## config.mk

```make
export PLATFORM = ihp-sg13g2
export DESIGN_NAME = ctrl_decode_pipe
export DESIGN_NICKNAME = d
export VERILOG_FILES = /design/src/rtl/ctrl_decode_pipe.sv
export SDC_FILE = /design/constraint.sdc
export NUM_CORES = 1
export LEC_CHECK = 0
export BUFFER_PORTS_ARGS = -buffer_cell sg13g2_buf_2
export CORE_MARGIN = 30
export CORE_UTILIZATION = 30
export DETAILED_ROUTE_END_ITERATION = 10
export GPL_TIMING_DRIVEN = 0
export PLACE_DENSITY = 0.67
export SLEW_MARGIN = 25
export SYNTH_ARGS = -nofsm -noshare
export SYNTH_HDL_FRONTEND = slang
export SYNTH_SLANG_ARGS = --single-unit
```

## constraint.sdc

```tcl
create_clock -name clk -period 2.3 [get_ports clk]
set_input_delay 0.115 -clock clk [delete_from_list [all_inputs] [get_ports clk]]
set_output_delay 0.115 -clock clk [all_outputs]
set_load 0.005 [all_outputs]
```

## src/rtl/ctrl_decode_pipe.sv

```systemverilog
// RV32I control decoder with ID/EX control register and mul/div occupancy FSM.
// Define RV32M_EN to decode M-extension ops and build the multi-cycle stall FSM.
module ctrl_decode_pipe #(
  parameter int MUL_CYCLES = 2,
  parameter int DIV_CYCLES = 8
) (
  input  logic        clk,
  input  logic        rst,
  input  logic [31:0] instr_d,
  input  logic        valid_d,
  input  logic        flush_e,
  output logic [2:0]  immsrc_d,
  output logic        regwrite_e,
  output logic        memwrite_e,
  output logic        branch_e,
  output logic        jump_e,
  output logic        jalr_e,
  output logic        alusrc_e,
  output logic [2:0]  resultsrc_e,
  output logic [4:0]  alucontrol_e,
  output logic [2:0]  funct3_e,
  output logic        valid_e,
  output logic        illegal_e,
  output logic        muldiv_busy
);
  localparam logic [6:0] OP_R = 7'b0110011, OP_I = 7'b0010011, OP_LD = 7'b0000011,
                         OP_ST = 7'b0100011, OP_BR = 7'b1100011, OP_JAL = 7'b1101111,
                         OP_JALR = 7'b1100111, OP_LUI = 7'b0110111, OP_AUIPC = 7'b0010111;
  localparam logic [6:0] F7_BASE = 7'b0000000, F7_ALT = 7'b0100000;
  localparam logic [4:0] ALU_ADD = 5'b00000, ALU_SUB = 5'b00001, ALU_AND = 5'b00010,
                         ALU_OR = 5'b00011, ALU_XOR = 5'b00100, ALU_SLT = 5'b00101,
                         ALU_SLL = 5'b00110, ALU_SRL = 5'b00111, ALU_SRA = 5'b01000,
                         ALU_SLTU = 5'b01001;

  typedef struct packed {
    logic       regwrite;
    logic       memwrite;
    logic       branch;
    logic       jump;
    logic       jalr;
    logic       alusrc;
    logic [2:0] resultsrc;
    logic [4:0] alucontrol;
    logic [2:0] funct3;
    logic       valid;
    logic       illegal;
  } ectrl_t;

  logic [6:0] opcode, funct7;
  logic [2:0] funct3;
  logic [4:0] alu_rr;
  logic       bad;
  ectrl_t     dec, e_q;

  assign opcode = instr_d[6:0];
  assign funct3 = instr_d[14:12];
  assign funct7 = instr_d[31:25];

  logic unused_ok;
  assign unused_ok = ^{instr_d[24:15], instr_d[11:7]};

  always_comb begin
    case (funct3)
      3'b000:  alu_rr = (opcode == OP_R && funct7 == F7_ALT) ? ALU_SUB : ALU_ADD;
      3'b001:  alu_rr = ALU_SLL;
      3'b010:  alu_rr = ALU_SLT;
      3'b011:  alu_rr = ALU_SLTU;
      3'b100:  alu_rr = ALU_XOR;
      3'b101:  alu_rr = instr_d[30] ? ALU_SRA : ALU_SRL;
      3'b110:  alu_rr = ALU_OR;
      default: alu_rr = ALU_AND;
    endcase
  end

  always_comb begin
    dec        = '0;
    dec.valid  = 1'b1;
    dec.funct3 = funct3;
    immsrc_d   = 3'b000;
    bad        = 1'b0;
    case (opcode)
      OP_R: begin
        dec.regwrite   = 1'b1;
        dec.alucontrol = alu_rr;
`ifdef RV32M_EN
        if (funct7 == 7'b0000001) dec.alucontrol = {2'b10, funct3};
        else
`endif
        if (funct7 == F7_ALT) bad = (funct3 != 3'b000) && (funct3 != 3'b101);
        else if (funct7 != F7_BASE) bad = 1'b1;
      end
      OP_I: begin
        dec.regwrite   = 1'b1;
        dec.alusrc     = 1'b1;
        dec.alucontrol = alu_rr;
        if (funct3 == 3'b001) bad = (funct7 != F7_BASE);
        else if (funct3 == 3'b101) bad = (funct7 != F7_BASE) && (funct7 != F7_ALT);
      end
      OP_LD: begin
        dec.regwrite  = 1'b1;
        dec.alusrc    = 1'b1;
        dec.resultsrc = 3'b001;
      end
      OP_ST: begin
        dec.memwrite = 1'b1;
        dec.alusrc   = 1'b1;
        immsrc_d     = 3'b001;
      end
      OP_BR: begin
        dec.branch = 1'b1;
        immsrc_d   = 3'b010;
        case (funct3[2:1])
          2'b00:   dec.alucontrol = ALU_SUB;
          2'b10:   dec.alucontrol = ALU_SLT;
          2'b11:   dec.alucontrol = ALU_SLTU;
          default: bad = 1'b1;
        endcase
      end
      OP_JAL: begin
        dec.regwrite  = 1'b1;
        dec.jump      = 1'b1;
        dec.resultsrc = 3'b010;
        immsrc_d      = 3'b011;
      end
      OP_JALR: begin
        dec.regwrite  = 1'b1;
        dec.jalr      = 1'b1;
        dec.alusrc    = 1'b1;
        dec.resultsrc = 3'b010;
        bad           = (funct3 != 3'b000);
      end
      OP_LUI: begin
        dec.regwrite  = 1'b1;
        dec.resultsrc = 3'b011;
        immsrc_d      = 3'b100;
      end
      OP_AUIPC: begin
        dec.regwrite  = 1'b1;
        dec.resultsrc = 3'b100;
        immsrc_d      = 3'b100;
      end
      default: bad = 1'b1;
    endcase
    // Illegal ops keep funct3 for debug but must never write, branch or start the FSM.
    if (bad) begin
      dec         = '0;
      dec.valid   = 1'b1;
      dec.illegal = 1'b1;
      dec.funct3  = funct3;
    end
  end

  always_ff @(posedge clk) begin
    if (rst)               e_q <= '0;
    else if (flush_e)      e_q <= '0;
    else if (!muldiv_busy) e_q <= valid_d ? dec : '0;
  end

`ifdef RV32M_EN
  typedef enum logic {IDLE, BUSY} state_t;
  state_t     state;
  logic [3:0] cnt, n_last;
  logic       muldiv_e;

  assign muldiv_e = e_q.valid & e_q.alucontrol[4];
  assign n_last   = e_q.funct3[2] ? 4'(DIV_CYCLES - 1) : 4'(MUL_CYCLES - 1);
  // Busy covers the first E cycle too, so occupancy is exactly N cycles.
  assign muldiv_busy = (state == IDLE) ? (muldiv_e && n_last != 4'd0) : (cnt != n_last);

  always_ff @(posedge clk) begin
    if (rst || flush_e) begin
      state <= IDLE;
      cnt   <= 4'd0;
    end else begin
      case (state)
        IDLE: if (muldiv_e && n_last != 4'd0) begin
          state <= BUSY;
          cnt   <= 4'd1;
        end
        default: if (cnt == n_last) begin
          state <= IDLE;
          cnt   <= 4'd0;
        end else begin
          cnt <= cnt + 4'd1;
        end
      endcase
    end
  end
`else
  logic unused_cfg;
  assign unused_cfg  = ^{MUL_CYCLES[0], DIV_CYCLES[0]};
  assign muldiv_busy = 1'b0;
`endif

  assign regwrite_e   = e_q.regwrite;
  assign memwrite_e   = e_q.memwrite;
  assign branch_e     = e_q.branch;
  assign jump_e       = e_q.jump;
  assign jalr_e       = e_q.jalr;
  assign alusrc_e     = e_q.alusrc;
  assign resultsrc_e  = e_q.resultsrc;
  assign alucontrol_e = e_q.alucontrol;
  assign funct3_e     = e_q.funct3;
  assign valid_e      = e_q.valid;
  assign illegal_e    = e_q.illegal;
endmodule

```

# Word-level counts from Yosys, hierarchy flattened

Index checks and enable logic that the tools add are counted.

Bits in registers: 19
Word-level logic and storage cells: 68

Reductions and logical operators: 16
Equal/unequal tests: 20
Multiplexer cells: 20
Bitwise operators: 1

Operator list:

| cell               | number |
|---|---|
| $eq 7x6->1 const B | 4 |
| $pmux 4 s7         | 1 |
| $pmux 3 s4         | 2 |
| $eq 7x7->1 const B | 3 |
| $eq 7x5->1 const B | 2 |
| $mux 1             | 13 |
| $pmux 4 s3         | 1 |
| $eq 3x3->1 const B | 3 |
| $pmux 4 s2         | 1 |
| $reduce_or 4->1    | 2 |
| $eq 7x2->1 const B | 1 |
| $ne 7x6->1 const B | 1 |
| $reduce_bool 7->1  | 1 |
| $reduce_or 7->1    | 1 |
| $eq 3x2->1 const B | 2 |
| $reduce_or 2->1    | 3 |
| $reduce_or 3->1    | 2 |
| $pmux 1 s5         | 1 |
| $reduce_or 5->1    | 1 |
| $eq 2x2->1 const B | 2 |
| $mux 4             | 1 |
| $eq 3x1->1 const B | 1 |
| $logic_and 1x1->1  | 3 |
| $logic_not 3->1    | 1 |
| 4 further kinds    | 4 |

# Longest topological paths before layout

Gate-level depths: netlist (run 1).

Depth in word-level cells: 6
Depth in mapped cells: 7
Depth with buffers taken out: 5

# Worst setup path before layout (run 1)

No wires, ideal clock.

Kind: input to register
From: in instr_d[29]
To: reg e_q (netlist bit alucontrol_e[3])
Arrival time: 0.892 ns
Slack: 1.272 ns
Library setup time: 0.136 ns
Path buffers: 1
Stages on the path: 6
Path through: or4_1 -> nor4_1 -> nor4_2 -> or2_2 -> buf_8 -> nor4_2

Word-level cells in the longest chain between the ends: 6
Elaborated cells between the ends (all ways): 10

Ends and longest elaborated chain:

| item                                            | line       | source |
|---|---|---|
| start, declared                                 | 9          | `input logic [31:0] instr_d,` |
| $ne 7x6->1 or $reduce_bool 7->1 (tied branches) | 97, 90, 96 |  |
| $logic_and 1x1->1                               | 97         | `else if (funct3 == 3'b101) bad = (funct7 != F7_BASE) && (funct7 != F7_ALT);` |
| $mux 1                                          | 97         |  |
| $mux 1                                          | 96         | `if (funct3 == 3'b001) bad = (funct7 != F7_BASE);` |
| $pmux 1 s5 (*)                                  | 81         | `case (opcode)` |
| $reduce_or 4->1 (no source line) (*)            | --         |  |
| end signal, assigned                            | 156        | `else if (!muldiv_busy) e_q <= valid_d ? dec : '0;` |
| end, declared                                   | 53         | `ectrl_t dec, e_q;` |

Mark *: on every way between the ends. The rest lies on a longest branch, timed or not.
A chain may end at the register's enable or synchronous reset.

# Worst setup path in the final report (run 1)

From: in instr_d[0]
To: reg e_q (netlist bit alucontrol_e[3])

Word-level cells in the longest chain between the ends: 4
Elaborated cells between the ends (all ways): 14

Ends and longest elaborated chain:

| item                                     | line |
|---|---|
| $eq 7x6->1, or another cell as far along | 81 |
| $reduce_or 5->1 (no source line)         | -- |
| $pmux 1 s5                               | 81 |
| $reduce_or 4->1 (no source line)         | -- |

Several ways; a longest one is shown, not always the timed one.

==> summary.md, run 1 <==
| Metric | Value |
|---|---|
| Peak VDD IR | `0.689 mV` |
| Achievable Freq | `754 MHz` |
| Ys Warns | `1` |
| Sum Neg Setup Slack | `0 ns` |
| DP Wirelength | `3.77 mm` |
| Sw Share | `0.154` |
| CP Cell Sequence | `buf_2 -> and2_1 -> buf_4 -> buf_1 -> nand4_1 -> nor4_2 -> or2_2 -> buf_8 -> buf_1 -> nor4_2` |
| Number of vias per cell | `5.03` |
| End-of-flow core utilization | `0.404` |
| Tapcell count | `0` |
| I/O pins | `59` |
| # hold bufs at CTS | `0` |
| Reg power frac | `0.676` |
| Crit path kind | `input port to register` |
| Crit. End Element | `register` |
| Post-Syn Area per Cell | `15.6 um^2` |
| Post-Place Cell Area | `2470 um^2` |
| Avg WL per Cell | `22.4 um` |
| Largest net degree at the start of global routing | `9` |
| Unrepaired setup endpoints after global routing | `false` |
| Power consumption | `631 uW` |
| Comb power frac | `0.088` |
| Slew HR | `0.887` |
| Metal3 WL | `1.93 mm` |
| Chip width | `140 um` |
| P_int | `534 uW` |
| Required time worst endpoint | `2.36 ns` |
| Period minus WS final | `1.33 ns` |
| Clk slew on worst S/H paths | `0.04 ns` |
| Gr usage total | `0.0306` |
| DR vias | `980` |
| Post-DRT Antenna Nets | `0` |
| Vias in the first global route | `1021` |
| Critical path's largest stage delay | `0.27 ns` |
| # setup viols final | `0` |
| Crit Path Max Fanout | `8` |
| Setup bufs post-CTS | `0` |
| CTS HTree Levels | `2` |
| Slowest stage cell, crit path | `nand4_1` |
| Synth top area share | `0.456` |
| Pwr/cell area | `247 nW/um^2` |
| Synth area leaders | `dfrbpq_1 46%, nor3_1 5.6%, nor2_1 4.1%` |
| Status | `finished clean` |
| IO Port Bufs | `39` |
| Synthesized flop and latch total | `18` |
| Final worst slack | `0.974 ns` |
| Slew Viols, Final | `0` |
| Syn-to-layout area delta | `32.0%` |
| Total CTS buffers | `5` |
| Total Wirelength | `4.38 mm` |
| Residual DRC count | `0` |
| CTS root buf | `buf_4` |
| Leakage power | `0.242 uW` |
| GRT overflow | `0` |
| Max-fanout violation count | `0` |
| N_diodes | `0` |
| Clock share of power | `0.236` |
| Worst Setup Start Kind | `input port` |
| GP Congestion | `0.529` |
| Final Cell Area | `2550 um^2` |
| Fin crit share | `0.577` |
| Clock tree from TritonCTS | `built` |
| Max Cap Viol | `0` |
| Max FFs per register | `4` |
| First-pass GRT wire length | `6.41 mm` |
| DR WL Metal4 | `26 um` |
| Metal2 Routed Length | `2.42 mm` |
| Final count of hold timing violations | `0` |
| Worst hold path class | `input port to register` |
| Gate Count Post-Synth | `124` |
| Initial Utilization | `0.306` |
| Post_cts resized | `0` |
| TritonRoute pass-1 iters | `4` |
| Core Area | `6330 um^2` |
| CP Data Arrival Time | `1.39 ns` |
| Net switching power figure | `97.5 uW` |
| Die H | `140 um` |
| Mapped cell area | `1940 um^2` |
| Layout cell share with drive strength beyond 1 | `0.277` |
| Die area | `19700 um^2` |
| Synth area leader | `dfrbpq_1` |
| Floorplan row count | `21` |
| Pre-CTS WS | `0.759 ns` |
| Slew at the pin with the worst max-slew slack | `0.284 ns` |
| Sequential area share after synthesis | `0.456` |
| Yosys cell types | `28` |
| # nets final | `231` |
| First DRT Iteration DRCs | `48` |
| Initial antenna violation count | `0` |
| Clk buf depth | `2` |
| Clock Sinks | `18` |
==> metrics by stage <==
step | hold slack [ns] | instances
3_3_place_gp | 0.255 | 181
5_1_grt | 0.105 | 195
6_report | 0.100 | 195
3_5_place_dp | 0.294 | 188
4_1_cts | 0.0999 | 195
2_1_floorplan | 0.175 | 142
==> Yosys cell counts, drive strengths merged <==
library cell	number
xor2	1
nand3	4
nor2b	3
and4	3
nor3	12
or4	2
buf	9
a221oi	2
inv	7
and2	6
nand4	3
tiehi	1
o21ai	8
tielo	1
a22oi	3
dfrbpq	18
a21oi	8
nor2	11
nor4	7
or2	3
or3	1
nand2	8
nand2b	3
==> routing by layer <==
metal	global-route usage	up-vias	part of all wire
Metal1	-	572	-
Metal2	0.0788	399	0.55
Metal3	0.0472	9	0.44
Metal4	0	0	0.0059
Metal5	0	-	0
==> area by class of cell <==
type                       instances  area [um^2]
clock inverter                     2         10.9
clock buffer                       5         72.6
tie                               20          145
inverter                           7         38.1
timing repair buffer              46          405
buffer                             9          129
fill                             430         3770
multi-input combinational         88          873
sequential                        18          882
==> layout by cell type (no fill, tap or decap), drive strengths merged <==
cell and instances:
nand2 8, tielo 2, nand2b 3, a21oi 8, dfrbpq 18, or3 1, and4 3, nand3 4
buf 60, or2 3, xor2 1, tiehi 18, nor2 11, or4 2, nor4 7, inv 9
and2 6, nand4 3, a221oi 2, nor3 12, nor2b 3, a22oi 3, o21ai 8
==> power groups by stage <==
| stage | registers [uW] | logic (uW) | clock network [uW] |
|---|---|---|---|
| 3_5_place_dp | 431 | 55.3 | 0 |
| 5_1_grt | 426 | 62.2 | 166 |
| 3_3_place_gp | 431 | 53.2 | 0 |
| 2_1_floorplan | 431 | 30.9 | 0 |
| 4_1_cts | 426 | 55.5 | 153 |
| 6_report | 426 | 55.8 | 149 |
==> worst max-delay path, delay by kind of cell <==
kind,cells,cell delay [ns]
simple gates,5,0.77
buf+inv,5,0.51
==> final timing paths <==
check	to	start	depth (start not counted)	slack (ns)
worst max-delay path	alucontrol_e[3]$_SDFF_PP0_	instr_d[0]	10	0.97
worst min-delay path	valid_e$_SDFF_PP0_	rst	2	0.10
==> logic make-up after synthesis <==
kind of cell / after synthesis / synth area share
AO/OA/AOI/OAI: 21 / 0.107
AND/OR/NAND/NOR: 66 / 0.336
buffers and inverters: 16 / 0.0862
flip-flops: 18 / 0.456
other: 2 / 0.00750
XOR/XNOR: 1 / 0.00750
Note: power is estimated with default switching activity, not from simulation.
==> run 2, diff against run 1 <==
Clock period 2.3 ns to 1.29 ns, I/O delays scaled along.
==> run 2 against run 1 <==
Compared with the run above:
- cell area is 0.36% higher
- combinational power is 79% higher
- global-route usage hardly changed
- via count is 0.71% higher
- clock power is 79% higher
- largest cell class unchanged
- highest routed layer unchanged
==> summary.md, run 2 (synthesis results as in run 1) <==
| Metric | Value |
|---|---|
| I/O pins | `59 (unchanged)` |
| Pwr/cell area | `439 nW/um^2 (+78%)` |
| Max FFs per register | `4 (unchanged)` |
| Syn-to-layout area delta | `32.4%` |
| Clock tree from TritonCTS | `built` |
| Die H | `140 um (unchanged)` |
| Vias in the first global route | `1026 (+0.49%)` |
| Crit path kind | `input port to register` |
| Critical path's largest stage delay | `0.21 ns (-0.06 ns)` |
| Gr usage total | `0.0307 (+0.000102)` |
| Peak VDD IR | `1.23 mV (+78%)` |
| N_diodes | `0 (unchanged)` |
| First-pass GRT wire length | `6.44 mm (+0.44%)` |
| Max-fanout violation count | `0 (unchanged)` |
| Tapcell count | `0 (unchanged)` |
| GP Congestion | `0.529 (unchanged)` |
| Initial antenna violation count | `0 (unchanged)` |
| CP Cell Sequence | `buf_2 -> and2_1 -> buf_4 -> buf_1 -> nand3_1 -> or3_1 -> nand3_1 -> buf_4 -> buf_1 -> nor3_1` |
| Die area | `19700 um^2 (unchanged)` |
| CTS root buf | `buf_4` |
| Core Area | `6330 um^2 (unchanged)` |
| Residual DRC count | `0 (unchanged)` |
| Most frequent cells in the layout | `40 x buf_2, 18 x dfrbpq_1, 18 x tiehi` |
| First DRT Iteration DRCs | `47 (-2.1%)` |
| Layout cell share with drive strength beyond 1 | `0.281 (+0.00369)` |
| Metal3 WL | `1.93 mm (-0.31%)` |
| # setup viols final | `0 (unchanged)` |
| DP Wirelength | `3.77 mm (unchanged)` |
| Worst hold path class | `input port to register` |
| CP Data Arrival Time | `1.24 ns (-0.15 ns)` |
| Filler cells | `429 (-0.23%)` |
| Chip width | `140 um (unchanged)` |
| Post-Place Cells | `188 (unchanged)` |
| Leakage power | `0.241 uW (about the same)` |
| IO Port Bufs | `39 (unchanged)` |
| DR WL Metal4 | `29 um (+12%)` |
| Slowest stage cell, crit path | `nand3_1` |
| GRT overflow | `0 (unchanged)` |
| Unrepaired setup endpoints after global routing | `false` |
| TritonRoute pass-1 iters | `4 (unchanged)` |
| Slew HR | `0.887 (unchanged)` |
| # nets final | `232 (+0.43%)` |
| Fin crit share | `0.909` |
| Final count of hold timing violations | `0 (unchanged)` |
| Status | `finished clean` |
| Crit. End Element | `register` |
| # hold bufs at CTS | `0 (unchanged)` |
| Worst Setup Start Kind | `input port` |
| Initial Utilization | `0.306 (unchanged)` |
| Non-Filler Instances | `196 (+0.51%)` |
| Post-DRT Antenna Nets | `0 (unchanged)` |
| Slew at the pin with the worst max-slew slack | `0.284 ns (unchanged)` |
| DR vias | `987 (+0.71%)` |
| Required time worst endpoint | `1.35 ns (-1.01 ns)` |
| Total Wirelength | `4.39 mm (+0.41%)` |
| Avg WL per Cell | `22.4 um (-0.10%)` |
| Multi-input gate area | `873 um^2 (unchanged)` |
| Max Cap Viol | `0 (unchanged)` |
| Register area | `882 um^2 (unchanged)` |
| Slew Viols, Final | `0 (unchanged)` |
| Number of vias per cell | `5.04 (+0.20%)` |
| Achievable Freq | `853 MHz` |
| Floorplan row count | `21 (unchanged)` |
| Commonest non-fill, non-tap cell in the layout | `buf_2` |
| Total CTS buffers | `5 (unchanged)` |
| Clk slew on worst S/H paths | `0.04 ns (about the same)` |
| Clk buf depth | `2 (unchanged)` |
| CTS HTree Levels | `2 (unchanged)` |
| Metal2 Routed Length | `2.44 mm (+0.87%)` |
| Crit Path Max Fanout | `8 (unchanged)` |
| Hold_ws | `0.0495 ns (-0.0505 ns)` |
| Largest net degree at the start of global routing | `9 (unchanged)` |
| Clock Sinks | `18 (unchanged)` |
| Period minus WS final | `1.17 ns` |
## run 2: worst paths after layout
kind                       start                     to  slack (ns)  cells after the start
worst max-delay path  instr_d[0]  regwrite_e$_SDFF_PP0_        0.12                     10
worst min-delay path         rst     valid_e$_SDFF_PP0_        0.05                      2
## run 2: routing by layer
layer   global-route usage  vias up  part of all wire
Metal1                   -      574                 -
Metal2              0.0791      402              0.55
Metal3              0.0474       11              0.44
Metal4                   0        0            0.0066
Metal5                   0        -                 0
## run 2: where the power goes
group	internal, uW	switching [uW]	total (uW)
logic	45.1	54.7	99.8
registers	760	0.567	760
clock network	147	119	266
total	951	174	1130
## run 2: metrics by stage
stage | TNS [ns] | utilization | setup WS (ns) | area (um^2) | power, uW
after CTS | 0 | 0.405 | 0.0843 | 2560 | 1130
after floorplan | 0 | - | 0.312 | 2070 | 824
after global routing | 0 | 0.405 | 0.00574 | 2560 | 1170
final | 0 | 0.405 | 0.117 | 2560 | 1130
after global placement | 0 | 0.383 | 0.107 | 2420 | 863
after detailed placement | -1.62 | 0.391 | -0.201 | 2470 | 867
## run 2: worst max-delay path: cells and delay by family
family	cells	cell delay [ns]
buffers and inverters	5	0.52
AND/OR/NAND/NOR	5	0.65
## run 2: timing repair
action | 4_1_cts | 5_1_grt
gates resized for setup | 0 | 1
hold endpoints to repair | 0 | 0
setup endpoints to repair | 3 | 3
setup buffers | 1 | 0
pin swaps | 1 | 1
## run 2: final cells by class
type,count,area share
Sequential cell,18,0.344
Inverter,7,0.0149
Timing Repair Buffer,47,0.161
Buffer,9,0.0502
Clock buffer,5,0.0283
Clock inverter,2,0.00425
Tie cell,20,0.0566
Multi-Input combinational cell,88,0.340
==> run 3, diff against run 2 <==
Settings changed: CELL_PAD_IN_SITES_DETAIL_PLACEMENT set to 1, CELL_PAD_IN_SITES_GLOBAL_PLACEMENT set to 1, PLACE_DENSITY 0.67 to 0.82, RECOVER_POWER set to 50.
==> run 3 against run 2 <==
Compared with the run above:
- first-iteration DRC count shrank 43%
- hold slack improved by 0.0026 ns
- critical path depth is 1 lower
- clock power is essentially flat
- cell area shrank 0.14%
- flip-flop and latch count unchanged
- global-route usage up 0.22 points
- fmax down 2.5%
- total power grew 0.25%
- count of clock-buffer cells in the layout unchanged
- worst setup slack worse by 0.030 ns
- largest cell class unchanged
==> summary.md, run 3 (synthesis results as in run 1) <==
| Metric | Value |
|---|---|
| Layout cell share with drive strength beyond 1 | `0.185 (-0.0956)` |
| GRT overflow | `0 (unchanged)` |
| Net switching power figure | `177 uW (+1.8%)` |
| Setup bufs post-CTS | `0 (-1)` |
| End-of-flow core utilization | `0.405 (-0.000574)` |
| First DRT Iteration DRCs | `27 (-43%)` |
| CTS HTree Levels | `2 (unchanged)` |
| TritonRoute pass-1 iters | `4 (unchanged)` |
| Floorplan row count | `21 (unchanged)` |
| Slew HR | `0.883 (-0.00345)` |
| Post_cts resized | `0 (unchanged)` |
| Critical path's largest stage delay | `0.19 ns (-0.02 ns)` |
| Min-Delay Path Depth | `2 (unchanged)` |
| Final count of hold timing violations | `0 (unchanged)` |
| Total CTS buffers | `5 (unchanged)` |
| Initial Utilization | `0.306 (unchanged)` |
| # setup viols final | `0 (unchanged)` |
| # hold bufs at CTS | `0 (unchanged)` |
| Avg WL per Cell | `23.3 um (+3.9%)` |
| Clock tree from TritonCTS | `built` |
| Peak VDD IR | `1.64 mV (+34%)` |
| CTS root buf | `buf_4` |
| Clock share of power | `0.236 (about the same)` |
| First-pass GRT wire length | `7.01 mm (+8.8%)` |
| Crit Path Max Fanout | `8 (unchanged)` |
| Reg power frac | `0.674 (about the same)` |
| Max FFs per register | `4 (unchanged)` |
| Slew at the pin with the worst max-slew slack | `0.293 ns (+0.00864 ns)` |
| Metal2 Routed Length | `2.49 mm (+2.1%)` |
| Total Wirelength | `4.66 mm (+6.0%)` |
| Post-Place Cell Area | `2470 um^2 (unchanged)` |
| DR vias | `1029 (+4.3%)` |
| Comb power frac | `0.090 (about the same)` |
| Metal3 WL | `2.17 mm (+13%)` |
| Gr usage total | `0.0330 (+0.00223)` |
| Vias in the first global route | `1087 (+5.9%)` |
| Number of vias per cell | `5.15 (+2.2%)` |
| Most frequent CP cell | `buf_1` |
| Period minus WS final | `1.20 ns (+0.0298 ns)` |
| Clock Sinks | `18 (unchanged)` |
| DP Wirelength | `3.98 mm (+5.7%)` |
| Most frequent cells in the layout | `33 x buf_1, 22 x buf_2, 18 x dfrbpq_1, 18 x tiehi, 12 x nor3_1` |
| GP Congestion | `0.515 (-2.7%)` |
| Post-DRT Antenna Nets | `0 (unchanged)` |
| Chip width | `140 um (unchanged)` |
| DR WL Metal4 | `0 um (-100%)` |
| Die H | `140 um (unchanged)` |
| Required time worst endpoint | `1.33 ns (-0.02 ns)` |
| Residual DRC count | `0 (unchanged)` |
| N_diodes | `0 (unchanged)` |
| Max Cap Viol | `0 (unchanged)` |
| Leakage power | `0.222 uW (-8.2%)` |
| Worst Setup Start Kind | `input port` |
| Slowest stage cell, crit path | `nor2b_2` |
| Status | `finished clean` |
| Fin crit share | `0.932 (+0.0231)` |
| Tapcell count | `0 (unchanged)` |
| P_int | `951 uW (about the same)` |
| Worst hold path class | `input port to register` |
| Crit. End Element | `register` |
| Clk slew on worst S/H paths | `0.04 ns (about the same)` |
| Achievable Freq | `832 MHz (-2.5%)` |
| Sw Share | `0.157 (+0.00239)` |
| Core Area | `6330 um^2 (unchanged)` |
| Pwr/cell area | `441 nW/um^2 (+0.40%)` |
| I/O pins | `59 (unchanged)` |
| CP Data Arrival Time | `1.25 ns (about the same)` |
| Largest net degree at the start of global routing | `9 (unchanged)` |
| # nets final | `236 (+1.7%)` |
| Slew Viols, Final | `0 (unchanged)` |
| Final Cell Area | `2560 um^2 (-0.14%)` |
| IO Port Bufs | `39 (unchanged)` |
| Clk buf depth | `2 (unchanged)` |
| Syn-to-layout area delta | `32.2%` |
| CP Cell Sequence | `buf_8 -> buf_1 -> nor2b_2 -> nand2_1 -> o21ai_1 -> nand3_1 -> buf_4 -> buf_1 -> nor4_1` |
| Max-fanout violation count | `0 (unchanged)` |
| Commonest non-fill, non-tap cell in the layout | `buf_1` |
| Initial antenna violation count | `0 (unchanged)` |
| Crit path kind | `input port to register` |
| Die area | `19700 um^2 (unchanged)` |
==> run 3: final cells by class <==
| cell class | instances | area [um^2] |
|---|---|---|
| fill | 490 | 3760 |
| sequential | 18 | 882 |
| multi-input combinational | 88 | 873 |
| timing repair buffer | 51 | 410 |
| tie | 20 | 145 |
| buffer | 9 | 129 |
| clock buffer | 5 | 72.6 |
| inverter | 7 | 38.1 |
| clock inverter | 2 | 10.9 |
==> run 3: per-stage QoR <==
step | TNS (ns) | hold slack (ns) | setup WS, ns | power (uW) | instances
2_1_floorplan | 0 | 0.125 | 0.312 | 824 | 142
3_3_place_gp | 0 | 0.209 | 0.0639 | 863 | 181
3_5_place_dp | -1.31 | 0.242 | -0.146 | 869 | 188
4_1_cts | 0 | 0.0467 | 0.0474 | 1140 | 195
5_1_grt | -0.00175 | 0.0468 | -0.00175 | 1180 | 200
6_report | 0 | 0.0521 | 0.0875 | 1130 | 200
==> run 3: power by group through the flow <==
stage               Combinational [uW]  Clock (uW)  Sequential, uW
finish                             102         266             760
detailed placement                 101           0             769
floorplan                         55.2           0             769
CTS                                101         274             760
global placement                  94.8           0             769
global route                       114         304             759
==> run 3: worst paths after layout <==
check	start	endpoint
min	rst	valid_e$_SDFF_PP0_
max	instr_d[5]	jalr_e$_SDFF_PP0_
==> run 3: per-layer routing <==
metal | share of wire | GRT usage
Metal5 | 0 | 0
Metal4 | 0 | 0
Metal3 | 0.47 | 0.0562
Metal2 | 0.53 | 0.0779
==> run 3: worst max-delay path, delay by kind of cell <==
| family | cells | cell delay, ns |
|---|---|---|
| AO/OA/AOI/OAI | 1 | 0.17 |
| AND/OR/NAND/NOR | 4 | 0.55 |
| buffers and inverters | 4 | 0.45 |
